[src/rtl/score_pkg.sv]
// Shared constants for the dino-game score keeper:
// game-state encodings and active-low 7-segment glyphs.
package score_pkg;

  localparam logic [1:0] GAME_INIT  = 2'd0;
  localparam logic [1:0] GAME_START = 2'd1;
  localparam logic [1:0] GAME_END   = 2'd2;
  localparam logic [1:0] GAME_RESET = 2'd3;

  // Segment order {g,f,e,d,c,b,a}, low = lit
  localparam logic [6:0] ZERO  = 7'b1000000;
  localparam logic [6:0] ONE   = 7'b1111001;
  localparam logic [6:0] TWO   = 7'b0100100;
  localparam logic [6:0] THREE = 7'b0110000;
  localparam logic [6:0] FOUR  = 7'b0011001;
  localparam logic [6:0] FIVE  = 7'b0010010;
  localparam logic [6:0] SIX   = 7'b0000010;
  localparam logic [6:0] SEVEN = 7'b1111000;
  localparam logic [6:0] EIGHT = 7'b0000000;
  localparam logic [6:0] NINE  = 7'b0010000;
  localparam logic [6:0] NONE  = 7'b1111111;

endpackage

[src/rtl/seg7_decode.sv]
// One BCD digit to active-low 7-segment pattern;
// non-BCD codes blank the digit.
module seg7_decode
  import score_pkg::*;
(
  input  logic [3:0] bcd,
  output logic [6:0] seg
);

  always_comb begin
    seg = NONE;
    case (bcd)
      4'd0: seg = ZERO;
      4'd1: seg = ONE;
      4'd2: seg = TWO;
      4'd3: seg = THREE;
      4'd4: seg = FOUR;
      4'd5: seg = FIVE;
      4'd6: seg = SIX;
      4'd7: seg = SEVEN;
      4'd8: seg = EIGHT;
      4'd9: seg = NINE;
      default: seg = NONE;
    endcase
  end

endmodule

[src/rtl/score_keeper.sv]
// BCD score / high-score tracker with record blink
// and a multi-digit active-low 7-segment output.
module score_keeper
  import score_pkg::*;
#(
  parameter int DIGITS          = 4,
  parameter int TICKS_PER_POINT = 36,
  parameter int BLINK_HALF      = 8,
  parameter int LZ_BLANK        = 0
) (
  input  logic                  game_clk,
  input  logic                  rst,
  input  logic [1:0]            game_state,
  input  logic                  mode,
  output logic [4*DIGITS-1:0]   score_bcd,
  output logic [4*DIGITS-1:0]   high_bcd,
  output logic                  score_tick,
  output logic                  new_record,
  output logic [7*DIGITS-1:0]   display_all
);

  localparam int W  = 4 * DIGITS;
  localparam int TW = $clog2(TICKS_PER_POINT);
  localparam int BW = $clog2(2 * BLINK_HALF);

  localparam logic [TW-1:0] TMAX = TW'(TICKS_PER_POINT - 1);
  localparam logic [BW-1:0] BMAX = BW'(2 * BLINK_HALF - 1);
  localparam logic [BW-1:0] BHLF = BW'(BLINK_HALF);
  localparam logic [W-1:0]  NINES = {DIGITS{4'h9}};

  logic [TW-1:0] tick;
  logic [BW-1:0] blink;
  logic [W-1:0]  inc;
  logic          carry;
  logic          all_nines;

  // Ripple the +1 through every digit in a single cycle
  always_comb begin
    inc   = score_bcd;
    carry = 1'b1;
    for (int i = 0; i < DIGITS; i++) begin
      if (carry) begin
        if (score_bcd[4*i +: 4] == 4'd9) begin
          inc[4*i +: 4] = 4'd0;
        end else begin
          inc[4*i +: 4] = score_bcd[4*i +: 4] + 4'd1;
          carry = 1'b0;
        end
      end
    end
  end

  assign all_nines = (score_bcd == NINES);

  always_ff @(posedge game_clk or posedge rst) begin
    if (rst) begin
      score_bcd  <= '0;
      high_bcd   <= '0;
      tick       <= '0;
      blink      <= '0;
      score_tick <= 1'b0;
      new_record <= 1'b0;
    end else begin
      score_tick <= 1'b0;
      case (game_state)
        GAME_START: begin
          blink <= '0;
          if (tick == TMAX) begin
            tick <= '0;
            if (!all_nines) begin
              score_bcd  <= inc;
              score_tick <= 1'b1;
            end
          end else begin
            tick <= tick + TW'(1);
          end
        end
        GAME_END: begin
          if (score_bcd > high_bcd) begin
            high_bcd   <= score_bcd;
            new_record <= 1'b1;
          end
          if (new_record)
            blink <= (blink == BMAX) ? '0 : blink + BW'(1);
          else
            blink <= '0;
        end
        default: begin
          score_bcd  <= '0;
          tick       <= '0;
          blink      <= '0;
          new_record <= 1'b0;
        end
      endcase
    end
  end

  logic [W-1:0]          src;
  logic [7*DIGITS-1:0]   raw;
  logic                  blank_all;
  logic                  keep;

  assign src       = mode ? high_bcd : score_bcd;
  assign blank_all = (blink >= BHLF);

  for (genvar g = 0; g < DIGITS; g++) begin : g_dec
    seg7_decode u_dec (
      .bcd (src[4*g +: 4]),
      .seg (raw[7*g +: 7])
    );
  end

  // Scan from the top digit down; once a nonzero digit is seen, show the rest
  always_comb begin
    display_all = raw;
    keep        = 1'b0;
    for (int i = DIGITS - 1; i >= 0; i--) begin
      keep = keep || (src[4*i +: 4] != 4'd0) || (i == 0);
      if (blank_all || (LZ_BLANK != 0 && !keep))
        display_all[7*i +: 7] = NONE;
    end
  end

endmodule

[config.mk]
export PLATFORM = asap7
export DESIGN_NAME = score_keeper
export DESIGN_NICKNAME = d
export VERILOG_FILES = /design/src/rtl/score_pkg.sv /design/src/rtl/seg7_decode.sv /design/src/rtl/score_keeper.sv
export SDC_FILE = /design/constraint.sdc
export NUM_CORES = 1
export LEC_CHECK = 0
export ABC_AREA = 1
export BUFFER_PORTS_ARGS = -buffer_cell BUFx4_ASAP7_75t_R
export CORE_ASPECT_RATIO = 1.5
export CORE_MARGIN = 2.5
export CORE_UTILIZATION = 35
export CORNER = BC
export CTS_CLUSTER_DIAMETER = 50
export DETAILED_ROUTE_END_ITERATION = 8
export GPL_ROUTABILITY_DRIVEN = 0
export PLACE_DENSITY_LB_ADDON = 0.05
export SYNTH_ARGS = -nofsm -noshare
export SYNTH_HDL_FRONTEND = slang
export SYNTH_HIERARCHICAL = 1
export SYNTH_MINIMUM_KEEP_SIZE = 0
export SYNTH_SLANG_ARGS = --single-unit
[constraint.sdc]
# times in ps, capacitances in fF
create_clock -name game_clk -period 340 [get_ports game_clk]
set_input_delay 0 -clock game_clk [delete_from_list [all_inputs] [get_ports game_clk]]
set_output_delay 0 -clock game_clk [all_outputs]
set_load 5 [all_outputs]
[asap7_excerpts/config.mk]
# Excerpt of asap7/config.mk
# A value set with ?= is a default, which the design's own settings replace.
export DONT_USE_CELLS          = *x1p*_ASAP7* *xp*_ASAP7*
export DONT_USE_CELLS          += SDF* ICG*
export IO_PLACER_H             ?= M4
export IO_PLACER_V             ?= M5
export MIN_ROUTING_LAYER       ?= M2
export MIN_CLK_ROUTING_LAYER   ?= M4
export MAX_ROUTING_LAYER       ?= M7
[asap7_excerpts/tech.lef]
# Excerpt of asap7/lef/asap7_tech_1x_201209.lef
LAYER M2
  TYPE ROUTING ;
  DIRECTION HORIZONTAL ;
  WIDTH 0.018 ;
  PITCH 0.045 0.036 ;
END M2
LAYER M3
  TYPE ROUTING ;
  DIRECTION VERTICAL ;
  PITCH 0.036 ;
  WIDTH 0.018 ;
END M3
LAYER M4
  TYPE ROUTING ;
  DIRECTION HORIZONTAL ;
  PITCH 0.048 ;
  WIDTH 0.024 ;
END M4
LAYER M5
  TYPE ROUTING ;
  DIRECTION VERTICAL ;
  PITCH 0.048 ;
  WIDTH 0.024 ;
END M5
LAYER M6
  TYPE ROUTING ;
  DIRECTION HORIZONTAL ;
  PITCH 0.064 ;
  WIDTH 0.032 ;
END M6
LAYER M7
  TYPE ROUTING ;
  DIRECTION VERTICAL ;
  PITCH 0.064 ;
  WIDTH 0.032 ;
  TYPE ROUTING ;
  DIRECTION VERTICAL ;
END M7
# Excerpt of asap7/lef/asap7sc7p5t_28_R_1x_220121a.lef
SITE asap7sc7p5t
  CLASS CORE ;
  SIZE 0.054 BY 0.270 ;
END asap7sc7p5t
[asap7_excerpts/setRC.tcl]
# Excerpt of asap7/setRC.tcl
# Resistance in kohm and capacitance in fF, per um of wire. Final timing uses extracted values instead.
set_layer_rc -layer M2 -resistance 4.62311E-02 -capacitance 1.84542E-01
set_layer_rc -layer M3 -resistance 3.63251E-02 -capacitance 1.53955E-01
set_layer_rc -layer M4 -resistance 2.03083E-02 -capacitance 1.89434E-01
set_layer_rc -layer M5 -resistance 1.93005E-02 -capacitance 1.71593E-01
set_layer_rc -layer M6 -resistance 1.18619E-02 -capacitance 1.76146E-01
set_layer_rc -layer M7 -resistance 1.25311E-02 -capacitance 1.47030E-01
set_wire_rc -signal -resistance 3.23151E-02 -capacitance 1.73323E-01
set_wire_rc -clock -resistance 5.13971E-02 -capacitance 1.44549E-01
[asap7_excerpts/cells.lib]
/* Parts of the Liberty data used for synthesis and timing (excerpt, values as in the source).
   Cells: for some kinds of gate, the type with the most instances after synthesis of the first run.
   Some cells of the worst setup path after synthesis of the first run are included. Delay tables
   are given for some arcs of that path, cut to the rows and columns near its slews and loads. All
   files have the units and conditions of the first. Everything else is left out. */
/* asap7/lib/NLDM/asap7sc7p5t_AO_RVT_FF_nldm_211120.lib.gz */
library (asap7sc7p5t_AO_RVT_FF_nldm_211120) {
  delay_model : table_lookup;
  capacitive_load_unit (1,ff);
  leakage_power_unit : "1pW";
  time_unit : "1ps";
  voltage_unit : "1V";
  nom_temperature : 0;
  nom_voltage : 0.77;
  operating_conditions (PVT_0P77V_0C) {
    process : 1;
    temperature : 0;
    voltage : 0.77;
  }
  lu_table_template (delay_template_7x7_x1) {
    variable_1 : input_net_transition;
    variable_2 : total_output_net_capacitance;
  }
  cell (AOI21x1_ASAP7_75t_R) {
    area : 0.11664;
    pin (Y) {
      direction : output;
      function : "(!A1 * !B) + (!A2 * !B)";
      timing () {
        related_pin : "A1";
        timing_sense : negative_unate;
        timing_type : combinational;
        cell_rise (delay_template_7x7_x1) {
          index_1 ("5, 10, 20");
          index_2 ("5.76, 11.52, 23.04");
          values ( \
            "20.1556, 34.7842, 63.9627", \
            "21.3279, 36.0135, 65.1987", \
            "23.6446, 38.3999, 67.5834" \
          );
        }
      }
    }
    pin (A1) {
      direction : input;
      capacitance : 1.23979;
    }
    pin (A2) {
      direction : input;
      capacitance : 1.08977;
    }
    pin (B) {
      direction : input;
      capacitance : 1.24162;
    }
  }
}
/* asap7/lib/NLDM/asap7sc7p5t_INVBUF_RVT_FF_nldm_220122.lib.gz */
library (asap7sc7p5t_INVBUF_RVT_FF_nldm_211120) {
  lu_table_template (delay_template_7x7_x1) {
    variable_1 : input_net_transition;
    variable_2 : total_output_net_capacitance;
  }
  cell (BUFx4f_ASAP7_75t_R) {
    area : 0.11664;
    pin (Y) {
      direction : output;
      function : "A";
      timing () {
        related_pin : "A";
        timing_sense : positive_unate;
        timing_type : combinational;
        cell_rise (delay_template_7x7_x1) {
          index_1 ("40, 80, 160");
          index_2 ("2.88, 5.76, 11.52");
          values ( \
            "20.0382, 22.4149, 26.6022", \
            "24.6329, 27.1057, 31.3138", \
            "30.3348, 32.9988, 37.4095" \
          );
        }
      }
    }
    pin (A) {
      direction : input;
      capacitance : 1.08995;
    }
  }
  cell (INVx1_ASAP7_75t_R) {
    area : 0.04374;
    leakage_power () {
      value : 32.6162;
    }
    pin (Y) {
      direction : output;
      function : "!A";
    }
    pin (A) {
      direction : input;
      capacitance : 0.683716;
    }
  }
}
/* asap7/lib/NLDM/asap7sc7p5t_OA_RVT_FF_nldm_211120.lib.gz */
library (asap7sc7p5t_OA_RVT_FF_nldm_211120) {
  lu_table_template (delay_template_7x7_x1) {
    variable_1 : input_net_transition;
    variable_2 : total_output_net_capacitance;
  }
  cell (OAI21x1_ASAP7_75t_R) {
    area : 0.11664;
    leakage_power () {
      value : 91.5746;
    }
    pin (Y) {
      direction : output;
      function : "(!A1 * !A2) + (!B)";
      timing () {
        related_pin : "A2";
        timing_sense : negative_unate;
        timing_type : combinational;
        cell_fall (delay_template_7x7_x1) {
          index_1 ("20, 40");
          index_2 ("0.72, 1.44, 2.88, 5.76");
          values ( \
            "8.36556, 10.1542, 13.3661, 19.3591", \
            "10.1684, 12.3779, 16.1787, 22.8269" \
          );
        }
      }
    }
    pin (A1) {
      direction : input;
      capacitance : 1.23921;
    }
    pin (A2) {
      direction : input;
      capacitance : 1.07892;
    }
    pin (B) {
      direction : input;
      capacitance : 1.37889;
    }
  }
}
/* asap7/lib/NLDM/asap7sc7p5t_SIMPLE_RVT_FF_nldm_211120.lib.gz */
library (asap7sc7p5t_SIMPLE_RVT_FF_nldm_250407) {
  lu_table_template (delay_template_7x7) {
    variable_1 : input_net_transition;
    variable_2 : total_output_net_capacitance;
  }
  cell (NAND2x1_ASAP7_75t_R) {
    area : 0.08748;
    cell_leakage_power : 73.0228;
    leakage_power () {
      value : 73.0228;
    }
    pin (Y) {
      direction : output;
      function : "(!A) + (!B)";
    }
    pin (A) {
      direction : input;
      capacitance : 1.07898;
    }
    pin (B) {
      direction : input;
      capacitance : 1.08055;
    }
  }
  cell (NAND2x2_ASAP7_75t_R) {
    area : 0.1458;
    pin (Y) {
      direction : output;
      function : "(!A) + (!B)";
      timing () {
        related_pin : "B";
        timing_sense : negative_unate;
        timing_type : combinational;
        cell_rise (delay_template_7x7) {
          index_1 ("10, 20");
          index_2 ("2.88, 5.76");
          values ( \
            "10.0419, 14.0515", \
            "12.9648, 17.418" \
          );
        }
      }
    }
    pin (A) {
      direction : input;
      capacitance : 2.09909;
    }
    pin (B) {
      direction : input;
      capacitance : 2.22176;
    }
  }
  cell (NOR2x1_ASAP7_75t_R) {
    area : 0.08748;
    cell_leakage_power : 45.8729;
    leakage_power () {
      value : 45.8729;
    }
    pin (Y) {
      direction : output;
      function : "(!A * !B)";
    }
    pin (A) {
      direction : input;
      capacitance : 1.08944;
    }
    pin (B) {
      direction : input;
      capacitance : 1.10419;
    }
  }
  cell (NOR2x2_ASAP7_75t_R) {
    area : 0.1458;
    pin (Y) {
      direction : output;
      function : "(!A * !B)";
      timing () {
        related_pin : "B";
        timing_sense : negative_unate;
        timing_type : combinational;
        cell_fall (delay_template_7x7) {
          index_1 ("10, 20");
          index_2 ("1.44, 2.88, 5.76, 11.52");
          values ( \
            "7.20706, 9.18673, 12.7118, 19.545", \
            "8.93499, 11.553, 15.7468, 22.679" \
          );
        }
      }
    }
    pin (A) {
      direction : input;
      capacitance : 2.10831;
    }
    pin (B) {
      direction : input;
      capacitance : 2.22658;
    }
  }
}
/* asap7/lib/NLDM/asap7sc7p5t_SEQ_RVT_FF_nldm_220123.lib */
library (asap7sc7p5t_SEQ_RVT_FF_nldm_220123) {
  lu_table_template (delay_template_7x7) {
    variable_1 : input_net_transition;
    variable_2 : total_output_net_capacitance;
  }
  cell (DFFASRHQNx1_ASAP7_75t_R) {
    area : 0.37908;
    leakage_power () {
      value : 190.671;
    }
    pin (QN) {
      direction : output;
      function : "IQN";
      timing () {
        related_pin : "CLK";
        timing_sense : non_unate;
        timing_type : rising_edge;
        cell_fall (delay_template_7x7) {
          index_1 ("5, 10, 20");
          index_2 ("2.88, 5.76");
          values ( \
            "46.7566, 56.3899", \
            "48.2945, 57.9249", \
            "51.0991, 60.73" \
          );
        }
      }
    }
    pin (CLK) {
      direction : input;
      capacitance : 0.503152;
    }
    pin (D) {
      direction : input;
      capacitance : 0.623429;
    }
    pin (RESETN) {
      direction : input;
      capacitance : 0.802909;
    }
    pin (SETN) {
      direction : input;
      capacitance : 1.16446;
    }
    ff (IQN,IQNN) {
      clear : "!SETN";
      clocked_on : "CLK";
      next_state : "!D";
      preset : "!RESETN";
    }
  }
}
# Word-level counts from Yosys, hierarchy flattened
# Memory sizes are Yosys's and may differ from the RTL's.
# Cells that the tools add are included.
totals:
  mem_count: 4
  elab_cells: 74
  romBits: 448
  output_inout_bits: 62
  input_bits: 5
  register_bits: 44
op_classes:
  n_addsub: 6
  muxes: 30
  n_reduce_logical: 6
  n_eq_ne: 15
  bitwise: 2
  magnitude_cmp: 2
memory_table:
  columns: ["name", "words", "word_bits", "rd", "rd_clocked_by_memory_dff", "write_ports", "line_no", "text"]
  rows:
  - ["(no name shown)", 16, 7, 1, 0, 0, "seg7_decode.sv:12", "case (bcd)"]
  - ["(no name shown)", 16, 7, 1, 0, 0, "seg7_decode.sv:12", null]
  - ["(no name shown)", 16, 7, 1, 0, 0, "seg7_decode.sv:12", null]
  - ["(no name shown)", 16, 7, 1, 0, 0, "seg7_decode.sv:12", null]
op_table:
  columns: ["operator", "n"]
  rows:
  - ["$mux W16", 3]
  - ["$mux W4", 10]
  - ["$pmux W16 S2", 1]
  - ["$mux W7", 4]
  - ["$add A4 B1 Y4 const B", 5]
  - ["$eq A4 B4 Y1 const B", 5]
  - ["$eq A16 B16 Y1 const B", 1]
  - ["$gt A16 B16 Y1", 1]
  - ["$ne A2 B2 Y1 const B", 6]
  - ["$pmux W6 S2", 1]
  - ["$reduce_and A4 Y1", 3]
  - ["$mux W1", 9]
  - ["$add A6 B1 Y6 const B", 1]
  - ["$eq A6 B6 Y1 const B", 1]
  - ["$mux W6", 1]
  - ["$ge A4 B4 Y1 const B", 1]
  - ["$reduce_and A2 Y1", 2]
  - ["$reduce_and A3 Y1", 1]
  - ["$eq A2 B1 Y1 const B", 1]
  - ["$eq A2 B2 Y1 const B", 1]
  - ["$not A1 Y1", 2]
  - ["$pmux W1 S2", 1]

# Logic depth before layout (Yosys ltp)
# Gate-level depths: netlist of the first run.
depth:
  word_depth: 8
  depth_mapped: 13
  ltp_nobuf: 10

# Cells and area by module
# The synthesis of the first run kept the hierarchy.
modules_own_cells:
  columns: ["module", "cells_per_inst", "seq_area_each_um2", "n_inst", "area_each_um2"]
  rows:
  - ["score_keeper", 502, 16.680, 1, 62.461]
  - ["seg7_decode (g_dec[0].u_dec)", 26, 0.000, 1, 2.829]
  - ["seg7_decode (g_dec[1].u_dec)", 28, 0.000, 1, 2.697]
  - ["seg7_decode (g_dec[3].u_dec)", 25, 0.000, 1, 2.566]
  - ["seg7_decode (g_dec[2].u_dec)", 25, 0.000, 1, 2.406]

# Worst setup path before layout of the first run
# No wires, ideal clock.
synth_path:
  path_kind: "register to register"
  from: "register high_bcd[13]"
  to: "register high_bcd[15]"
  path_buffers: 1
  t_required_ps: 325.0
  setup_slack_ps: 110.5
  setup_ps: 15.0
  t_arrival_ps: 214.5
  period_less_slack_ps: 229.5
  stages_incl_launch_ff: 11
  cell_sequence: "DFFASRHQNx1 INVx3 NAND2x1 NAND2x2 NOR2x2 NAND2x2 NOR2x2 AOI21x1 BUFx4f OAI21x1 NAND2x2"
synth_between:
  elab_chain_len: 2
synth_lines:
  columns: ["item", "line_no", "text"]
  rows:
  - ["start, declared", "score_keeper.sv:16", "output logic [4*DIGITS-1:0] high_bcd,"]
  - ["start signal, assigned", "score_keeper.sv:80", "high_bcd <= score_bcd;"]
  - ["$gt A16 B16 Y1", "score_keeper.sv:79", "if (score_bcd > high_bcd) begin"]
  - ["$reduce_and A2 Y1 (no line)", null, null]
# Every way passes these cells.
# A chain may end at the register's enable or synchronous reset.

# Worst setup path in the final report of the first run
layout_path:
  from: "register score_bcd[13]"
  to: "output port display_all[22]"
layout_between:
  elab_chain_len: 3
layout_lines:
  columns: ["item", "line_no", "text"]
  rows:
  - ["start, declared", "score_keeper.sv:15", "output logic [4*DIGITS-1:0] score_bcd,"]
  - ["start signal, assigned", "score_keeper.sv:71", "score_bcd <= inc;"]
  - ["$mux W16", "score_keeper.sv:103", "assign src = mode ? high_bcd : score_bcd;"]
  - ["named net src[13]", "score_keeper.sv:98", "logic [W-1:0] src;"]
  - ["$mem_v2 Z16 W7", null, null]
  - ["named net raw[22]", "score_keeper.sv:99", "logic [7*DIGITS-1:0] raw;"]
  - ["$mux W7", "score_keeper.sv:119", "if (blank_all || (LZ_BLANK != 0 && !keep))"]
  - ["end, declared", "score_keeper.sv:19", "output logic [7*DIGITS-1:0] display_all"]
# The timed path passes the listed nets, and every way through them passes these cells.

# Cells and area after synthesis of the first run, for the excerpt's cell types
synth_cell_usage:
  columns: ["cell_type", "n", "area_um2"]
  rows:
  - ["NAND2x1", 79, 6.911]
  - ["NOR2x1", 75, 6.561]
  - ["OAI21x1", 62, 7.232]
  - ["INVx1", 53, 2.318]
  - ["DFFASRHQNx1", 44, 16.680]
  - ["NAND2x2", 21, 3.062]
  - ["AOI21x1", 19, 2.216]
  - ["NOR2x2", 5, 0.729]
  - ["BUFx4f", 3, 0.350]
  - ["types not in the excerpt (26)", 245, 26.900]
  - ["total", 606, 72.958]

# Worst setup path after synthesis of the first run, arc by arc
# No wires, ideal clock.
synth_path_start:
  path_kind: "register to register"
  launch_clk_at_ps: 0.0
synth_arcs:
  columns: ["cell_type", "arc", "edges", "input_slew_ps", "load_cap_fF", "arc_delay_ps", "t_out_ps"]
  rows:
  - ["DFFASRHQNx1", "CLK to QN", "rise to fall", 0.0, 5.09, 52.6, 52.6]
  - ["INVx3", "A to Y", "fall to rise", 37.3, 9.18, 21.0, 73.6]
  - ["NAND2x1", "B to Y", "rise to fall", 26.6, 3.28, 15.9, 89.5]
  - ["NAND2x2", "A to Y", "fall to rise", 21.5, 2.23, 13.9, 103.4]
  - ["NOR2x2", "B to Y", "rise to fall", 15.1, 2.22, 9.3, 112.8]
  - ["NAND2x2", "B to Y", "fall to rise", 12.0, 3.47, 11.5, 124.2]
  - ["NOR2x2", "B to Y", "rise to fall", 16.5, 4.44, 12.9, 137.1]
  - ["AOI21x1", "A1 to Y", "fall to rise", 17.5, 7.56, 27.7, 164.8]
  - ["BUFx4f", "A to Y", "rise to rise", 48.4, 10.78, 27.1, 191.8]
  - ["OAI21x1", "A2 to Y", "rise to fall", 20.1, 2.04, 11.5, 203.3]
  - ["NAND2x2", "A to Y", "fall to rise", 21.8, 0.62, 11.2, 214.5]
synth_path_end:
  t_arrival_ps: 214.5
  t_required_ps: 325.0
  setup_slack_ps: 110.5

==> flow_summary.json, run 1 <==
{
  "outcome": "finished clean",
  "root_buffer": "BUFx4",
  "tightest_slew_ps": 153.6,
  "finalSetupViolCount": 0,
  "ys_ff_latch": 44,
  "antennaDiodeCount": 0,
  "period_share": 0.8129,
  "syn-cell-area_um2": 72.96,
  "whs_ps": 4.831,
  "synth_common_cells": "79 x NAND2x1, 75 x NOR2x1, 62 x OAI21x1, 53 x INVx1, 44 x DFFASRHQNx1",
  "crit_buf_inv": 2,
  "core_um2": 202.5,
  "grt_remaining_overflow": 0,
  "crit_fanout": 6,
  "final_area_um2": 82.84,
  "layout_min_cycle_time_ps": 276.4,
  "hold_violations": 0,
  "synth_ff_type": "DFFASRHQNx1",
  "drive_gt1_frac": 0.3247,
  "rsz0062_at_grt": "no",
  "power_density_mw_per_mm2": 11910,
  "slew_violations": 0,
  "finClkSkew_ps": 2.753,
  "numPortBuffers": 66,
  "synth.most_common_cell": "NAND2x1",
  "final_nets": 702,
  "synthDistinctLibCells": 35,
  "crit_path_end_kind": "primary output",
  "async_flop_share": 1.000,
  "finalSetupTns_ps": 0,
  "cap_violations": 0,
  "clockBufferDepth": 2,
  "synth_top_area_cell": "DFFASRHQNx1",
  "grt_max_degree": 33,
  "insertion_delay_ps": 44,
  "dp_cells": 812,
  "postRouteAntennaNets": 0,
  "first_global_vias": 4751,
  "avgSynthCellArea_um2": 0.1204,
  "dr.pass1.iters": 2,
  "n_fill_cell": 1124,
  "slew_headroom": 0.5199,
  "start_kind": "flop",
  "synth_top_area_share": 0.2286,
  "cts_buffers": 5,
  "avgViaCountPerCell": 5.954,
  "grt_pass1_wl_um": 2555,
  "p_leak_uw": 0.05211,
  "vias": 4906,
  "h-tree-depth": 2,
  "r2r-start": "score_bcd[13]",
  "cp_data_required_time_ps": 340,
  "ir_drop_uv": 4782,
  "dp_hpwl_um": 1388,
  "grtUsageTotal": 0.05289,
  "cp.arrival_ps": 276,
  "wl_per_cell_um": 1.981,
  "synthCells": 606,
  "r2r_end": "high_bcd[6]",
  "crit_top_cell": "AO21x1",
  "dpl_cell_area_um2": 81.82,
  "worst-r2r-cell-count": 10,
  "fmax_mhz": 3618,
  "cp_cell_sequence": "NOR2x1 -> AO21x1 -> INVx2 -> AO21x1 -> OAI21x1 -> OR2x2 -> BUFx4",
  "final_cells": 824,
  "cts_setup_buffers": 0,
  "die_w_um": 16.79,
  "rrSetupSlack_ps": 75,
  "start_util": 0.3603,
  "core.rowCount": 64,
  "ys_warn_count": 36,
  "die-area_um2": 380.8,
  "path_delay_family": "compound AO/OA/AOI/OAI gates",
  "critPathKind": "reg2out",
  "cp_slowest_cell": "DFFASRHQNx1",
  "die_h_um": 22.68,
  "max_stage_delay_ps": 74,
  "post-route-drc-count": 0,
  "clkTransAtPathRegs_ps": 19,
  "hp-class": "in2async",
  "pin_count": 67,
  "cts_sinks": 44,
  "areaGrowthSynthToFinish_pct": 13.55,
  "path_depth": 7,
  "drtIter0Drc": 93,
  "ys_seq_area_frac": 0.2286,
  "wirelength_um": 1632,
  "cts_tree": "built",
  "synthTopCellsByArea": "DFFASRHQNx1 23%, OAI21x1 9.9%, NAND2x1 9.5%"
}
worst max path at each step:
| stage | start | to | slack [ps] |
|---|---|---|---|
| 2_1_floorplan | high_bcd[13] | high_bcd[15] | 110 |
| 3_3_place_gp | score_bcd[9] | high_bcd[6] | 79 |
| 3_5_place_dp | score_bcd[9] | high_bcd[6] | 77 |
| 4_1_cts | score_bcd[13] | display_all[27] | 59 |
| 5_1_grt | score_bcd[13] | display_all[22] | 50 |
| 6_report | score_bcd[13] | display_all[22] | 64 |
through the flow:
stage,total power (uW),util,worst slack (ps)
floorplan,794.1,-,110.5
global placement,893.8,0.4041,79.21
detailed placement,896.4,0.4041,76.69
CTS,1001,0.4091,59.26
global route,1033,0.4091,50.46
finish,986.7,0.4091,63.63
layout make-up:
| type | instances | area, um^2 | share of cell area |
|---|---|---|---|
| tie cells | 44 | 1.925 | 0.02323 |
| repair buffers | 79 | 7.844 | 0.09468 |
| flip-flops and latches | 44 | 16.68 | 0.2013 |
| clock inverters | 1 | 0.07290 | 0.0008800 |
| well taps | 128 | 3.732 | 0.04505 |
| inverters | 91 | 4.841 | 0.05843 |
| multi-input cells | 432 | 47.24 | 0.5702 |
| clock buffers | 5 | 0.5103 | 0.006160 |
worst min-delay path: cells and delay by family:
| kind | cells | cell delay [ps] |
|---|---|---|
| buffers and inverters | 3 | 80 |
sequential cells by signal (all words and copies together) (netlist names):
name / count
blink: 4
high_bcd: 16
new_record: 1
score_bcd: 16
score_tick: 1
tick: 6
routing by layer:
| layer | GRT usage | vias to the layer above | routed length (um) |
|---|---|---|---|
| M1 | - | 2004 | - |
| M6 | 0 | 0 | 0 |
| M2 | 0.1086 | 2720 | 610 |
| M3 | 0.1175 | 152 | 870 |
| M4 | 0.01553 | 30 | 110 |
| M7 | 0 | - | 0 |
| M5 | 0.01207 | 0 | 41 |
cells in the final DEF, fill, tap and decap left out, drive strengths merged:
master	n
AND2	13
AND3	11
AO21	36
AO22	1
AO32	5
AOI21	19
AOI211	3
AOI22	1
BUF	84
DFFASRHQN	44
INV	92
NAND2	100
NAND3	29
NOR2	80
OA21	4
OAI21	62
OAI22	1
OR2	28
OR3	2
TIEHI	44
XNOR2	18
XOR2	19
where the power goes:
part / switching (uW) / internal [uW] / total (uW)
clock network: 64.7 / 37.2 / 102
logic: 446 / 268 / 714
registers: 27.6 / 143 / 171
total: 538 / 448 / 987
logic make-up (layout without fill, tap and decap cells):
group           Yosys count  count (layout)  synth area share
flops                    44              44            0.2286
xor+xnor                 37              37           0.08273
simple gates            263             263            0.3651
compound gates          132             132            0.1996
buf+inv                 129             176            0.1233
other cells               1              44         0.0005995
repair_timing:
| item | 4_1_cts | 5_1_grt |
|---|---|---|
| gates resized for setup | 0 | 0 |
| hold buffers | 6 | 0 |
| endpoints found under the hold margin | 14 | 0 |
Power figures use the tool's default switching activity.
==> inputs of run 2 (changes only) <==
==> constraint.sdc (replaced) <==
# times in ps, capacitances in fF
create_clock -name game_clk -period 270 [get_ports game_clk]
set_input_delay 0 -clock game_clk [delete_from_list [all_inputs] [get_ports game_clk]]
set_output_delay 0 -clock game_clk [all_outputs]
set_load 5 [all_outputs]
==> flow_summary.json, run 2 (synthesized netlist as in run 1, its figures left out) <==
{
  "regArea_um2": 16.68,
  "layout_min_cycle_time_ps": 258.5,
  "clkTransAtPathRegs_ps": 20,
  "wl_per_cell_um": 1.990,
  "finalSetupTns_ps": 0,
  "post-route-drc-count": 0,
  "routed-wl-m3_um": 905,
  "dr.pass1.iters": 3,
  "root_buffer": "BUFx4",
  "tightest_slew_ps": 129.6,
  "rsz0062_at_grt": "no",
  "power_density_mw_per_mm2": 15640,
  "reg_top3": "high_bcd: 16 flops, score_bcd: 16 flops, tick: 6 flops",
  "core.rowCount": 64,
  "cts_sinks": 44,
  "avgViaCountPerCell": 6.045,
  "h-tree-depth": 2,
  "grt_remaining_overflow": 0,
  "crit_path_end_kind": "primary output",
  "ir_drop_uv": 6282,
  "fin_util": 0.4145,
  "grt_max_degree": 45,
  "start_util": 0.3603,
  "drtIter0Drc": 105,
  "pin_count": 67,
  "die_w_um": 16.79,
  "slew_violations": 0,
  "outcome": "finished clean",
  "clockBufferDepth": 2,
  "m4_length_um": 118,
  "grtUsageTotal": 0.05382,
  "cp_data_required_time_ps": 270,
  "dp_hpwl_um": 1372,
  "postRouteAntennaNets": 0,
  "insertion_delay_ps": 44,
  "grt_pass1_wl_um": 2592,
  "cp.arrival_ps": 258,
  "drive_gt1_frac": 0.3376,
  "cp_cell_sequence": "NOR2x1 -> AO21x1 -> INVx1 -> OAI21x1 -> XNOR2x1 -> OR2x2 -> BUFx4",
  "die_h_um": 22.68,
  "cap_violations": 0,
  "final_nets": 712,
  "die-area_um2": 380.8,
  "slew_headroom": 0.5951,
  "cp_slowest_cell": "DFFASRHQNx1",
  "max_stage_delay_ps": 66,
  "vias": 5054,
  "numPortBuffers": 66,
  "cts_buffers": 5,
  "finClkSkew_ps": 3.202,
  "first_global_vias": 4787,
  "layout_common_cells": "79 x NAND2x1, 75 x NOR2x1, 71 x BUFx4, 62 x OAI21x1, 53 x INVx1",
  "core_um2": 202.5,
  "crit_fanout": 7,
  "cts_tree": "built",
  "antennaDiodeCount": 0,
  "drt-m2-wl_um": 604,
  "start_kind": "flop",
  "fmax_mhz": 3869,
  "wirelength_um": 1664,
  "critPathKind": "reg2out",
  "hold_violations": 0,
  "hp-class": "in2async",
  "multi_input_area_um2": 47.25,
  "areaGrowthSynthToFinish_pct": 15.05,
  "mostFrequentLayoutCell": "NAND2x1",
  "p_leak_uw": 0.05352,
  "finalSetupViolCount": 0,
  "n_fill_cell": 1104,
  "period_share": 0.9573
}
## run 2: power breakdown
| group | total (uW) | leakage (uW) | internal, uW | switching, uW |
|---|---|---|---|---|
| Combinational | 949 | 0.0485 | 351 | 597 |
| Sequential | 210 | 0.00444 | 180 | 30.1 |
| Clock | 154 | 0.000620 | 70.6 | 83.1 |
## run 2: metrics by stage
step	power (uW)	instance area, um^2	hold slack (ps)	std cells	setup slack [ps]
after floorplan	1000	74.84	12.95	649	40.47
after global placement	1169	82.38	34.92	819	29.23
after detailed placement	1176	82.38	35.11	819	24.97
after CTS	1333	83.92	2.198	836	6.208
after global routing	1370	83.94	2.842	836	0.6786
final	1313	83.94	1.681	836	11.52
## run 2: what timing repair did
action                                  CTS  global route
setup buffers                             4             0
gates cloned                              0             0
resized for setup                         0             1
hold endpoints to repair                 49             0
hold buffers                              5             0
endpoints found under the setup margin   14             4
## run 2: cell type report
class / instances / share of cell area
multi-input cells: 432 / 0.5630
inverters: 91 / 0.05767
well taps: 128 / 0.04447
tie cells: 44 / 0.02293
flip-flops and latches: 44 / 0.1987
clock buffers: 8 / 0.009901
repair buffers: 89 / 0.1034
## run 2: path summary, 6_finish.rpt
check / startpoint / end / slack (ps) / cells past startpoint
max in group asynchronous: rst / score_bcd[14] / 239 / 4
worst max register to register: score_bcd[7] / high_bcd[2] / 30 / 9
worst min register to register: tick[0] / tick[0] / 47 / 1
worst max-delay path: score_bcd[3] / display_all[0] / 12 / 7
worst min-delay path: rst / high_bcd[6] / 2 / 4
min in group game_clk: game_state[0] / score_bcd[8] / 6 / 5
## run 2: critical path, delay by kind of cell (launching register included)
| kind | cells | cell delay, ps |
|---|---|---|
| and+or+nand+nor | 2 | 33 |
| buffers and inverters | 2 | 47 |
| DFF | 1 | 66 |
| AOI/OAI and AO/OA | 2 | 48 |
| xor gates and xnor gates | 1 | 19 |
## run 2: layer usage
| layer | global-route usage | share of wire | vias up |
|---|---|---|---|
| M1 | - | - | 2025 |
| M2 | 0.1090 | 0.36 | 2831 |
| M3 | 0.1225 | 0.54 | 168 |
| M4 | 0.01481 | 0.071 | 30 |
| M5 | 0.01101 | 0.022 | 0 |
| M6 | 0 | 0 | 0 |
| M7 | 0 | 0 | - |
==> inputs of run 3 (changes only) <==
--- a/config.mk
+++ b/config.mk
@@ -9,12 +9,14 @@
 export BUFFER_PORTS_ARGS = -buffer_cell BUFx4_ASAP7_75t_R
 export CORE_ASPECT_RATIO = 1.5
 export CORE_MARGIN = 2.5
-export CORE_UTILIZATION = 35
+export CORE_UTILIZATION = 60
 export CORNER = BC
 export CTS_CLUSTER_DIAMETER = 50
 export DETAILED_ROUTE_END_ITERATION = 8
 export GPL_ROUTABILITY_DRIVEN = 0
+export MAX_ROUTING_LAYER = M5
 export PLACE_DENSITY_LB_ADDON = 0.05
+export RECOVER_POWER = 50
 export SYNTH_ARGS = -nofsm -noshare
 export SYNTH_HDL_FRONTEND = slang
 export SYNTH_HIERARCHICAL = 1
==> flow_summary.json, run 3 (synthesized netlist as in run 1, its figures left out) <==
{
  "slew_headroom": 0.5351,
  "min_from": "game_state[0]",
  "dpl_cell_area_um2": 81.33,
  "hold_violations": 0,
  "cp.arrival_ps": 260,
  "cts_tree": "built",
  "die_h_um": 18.51,
  "insertion_delay_ps": 43,
  "areaGrowthSynthToFinish_pct": 13.79,
  "postRouteAntennaNets": 0,
  "numPortBuffers": 66,
  "crit_fanout": 7,
  "total_power_uw": 1294,
  "antennaDiodeCount": 0,
  "tightest_slew_ps": 148.8,
  "period_share": 0.9625,
  "slew_violations": 0,
  "rsz0062_at_grt": "no",
  "worst-r2r-cell-count": 11,
  "swShare": 0.5345,
  "combPwrFrac": 0.721,
  "crit_start": "high_bcd[1]",
  "critPathKind": "reg2out",
  "core.rowCount": 49,
  "finalSetupTns_ps": 0,
  "cts_buffers": 5,
  "core_um2": 118.6,
  "p_leak_uw": 0.05352,
  "r2r-start": "score_bcd[9]",
  "layout_min_cycle_time_ps": 259.9,
  "drive_gt1_frac": 0.3272,
  "whs_path_depth": 5,
  "dp_hpwl_um": 1227,
  "ir_drop_uv": 8632,
  "drt-m2-wl_um": 436,
  "final_area_um2": 83.02,
  "dr.pass1.iters": 4,
  "clkTransAtPathRegs_ps": 19,
  "cap_violations": 0,
  "cp_data_required_time_ps": 270,
  "regArea_um2": 16.68,
  "h-tree-depth": 2,
  "wirelength_um": 1434,
  "start_util": 0.6152,
  "p_clk_frac": 0.116,
  "finalSetupViolCount": 0,
  "die_w_um": 14.00,
  "ctsResizeCount": 0,
  "post-route-drc-count": 0,
  "start_kind": "flop",
  "p_sw_uw": 691.4,
  "power_density_mw_per_mm2": 15580,
  "outcome": "finished clean",
  "crit_path_end_kind": "primary output",
  "finClkSkew_ps": 2.399,
  "root_buffer": "BUFx4",
  "final_nets": 713,
  "grtUsageTotal": 0.08975,
  "fmax_mhz": 3848,
  "clockBufferDepth": 2,
  "m4_length_um": 130,
  "die-area_um2": 259.1,
  "routed-wl-m3_um": 834,
  "grt_max_degree": 45,
  "hp-class": "in2reg",
  "cts_sinks": 44,
  "first_global_vias": 4799,
  "reg_top3": "high_bcd: 16 flops, score_bcd: 16 flops, tick: 6 flops",
  "grt_pass1_wl_um": 2354,
  "mostFrequentLayoutCell": "NAND2x1",
  "vias": 4948,
  "seqPwrFrac": 0.163,
  "avgViaCountPerCell": 6.131,
  "grt_remaining_overflow": 0,
  "layout_common_cells": "79 x NAND2x1, 75 x NOR2x1, 71 x BUFx4, 62 x OAI21x1, 60 x INVx1",
  "pin_count": 67,
  "drtIter0Drc": 90,
  "n_fill_cell": 684,
  "internal-power_uw": 602.1,
  "multi_input_area_um2": 47.24,
  "wl_per_cell_um": 1.777
}
[run 3: layout make-up]
| type | instances | share of cell area |
|---|---|---|
| Clock buffer | 8 | 0.01001 |
| Sequential cell | 44 | 0.2009 |
| Timing Repair Buffer | 90 | 0.1054 |
| Tie cell | 44 | 0.02318 |
| Multi-Input combinational cell | 432 | 0.5690 |
| Tap cell | 98 | 0.03442 |
| Inverter | 91 | 0.05708 |
[run 3: repair_timing]
action	4_1_cts	5_1_grt
setup endpoints to repair	5	2
setup buffers	3	4
hold buffers	5	0
hold endpoints to repair	49	0
[run 3: per-layer routing]
| metal | up-vias | share of wire | track usage |
|---|---|---|---|
| M7 | - | 0 | - |
| M6 | 0 | 0 | - |
| M5 | 0 | 0.022 | 0.01299 |
| M4 | 41 | 0.091 | 0.02001 |
| M3 | 209 | 0.58 | 0.1667 |
| M2 | 2670 | 0.30 | 0.1284 |
| M1 | 2028 | - | - |
[run 3: critical path, stage by stage (launching register included)]
cell and delay, ps:
DFFASRHQNx1 50, INVx1 22, AO21x1 44, OAI21x1 29, OAI21x1 15, INVx2 9
NAND2x2 6, OR2x2 16, BUFx4 22
[run 3: worst paths after layout]
| check | endpoint | slack, ps |
|---|---|---|
| setup / recovery | display_all[3] | 10 |
| min in group asynchronous | high_bcd[6] | 14 |
| hold / removal | score_bcd[8] | 5 |
| hold reg to reg | tick[0] | 49 |
| max in group asynchronous | score_bcd[15] | 223 |
| setup reg to reg | high_bcd[5] | 30 |
[run 3: per-stage QoR]
| stage | hold slack, ps | setup slack [ps] | util | instances |
|---|---|---|---|---|
| floorplan | 12.95 | 40.47 | - | 649 |
| global placement | 35.07 | 34.75 | 0.6858 | 787 |
| detailed placement | 34.90 | 30.60 | 0.6858 | 787 |
| CTS | 2.730 | 6.840 | 0.6981 | 803 |
| global route | 3.872 | 0.6211 | 0.7000 | 807 |
| finish | 4.867 | 10.13 | 0.7000 | 807 |
[run 3: power by group through the flow]
stage	sequential, uW	clock (uW)	combinational, uW
final	211	150	933
after floorplan	208	0	793
after detailed placement	219	0	931
after global routing	212	158	972
after global placement	218	0	926
after CTS	214	152	936
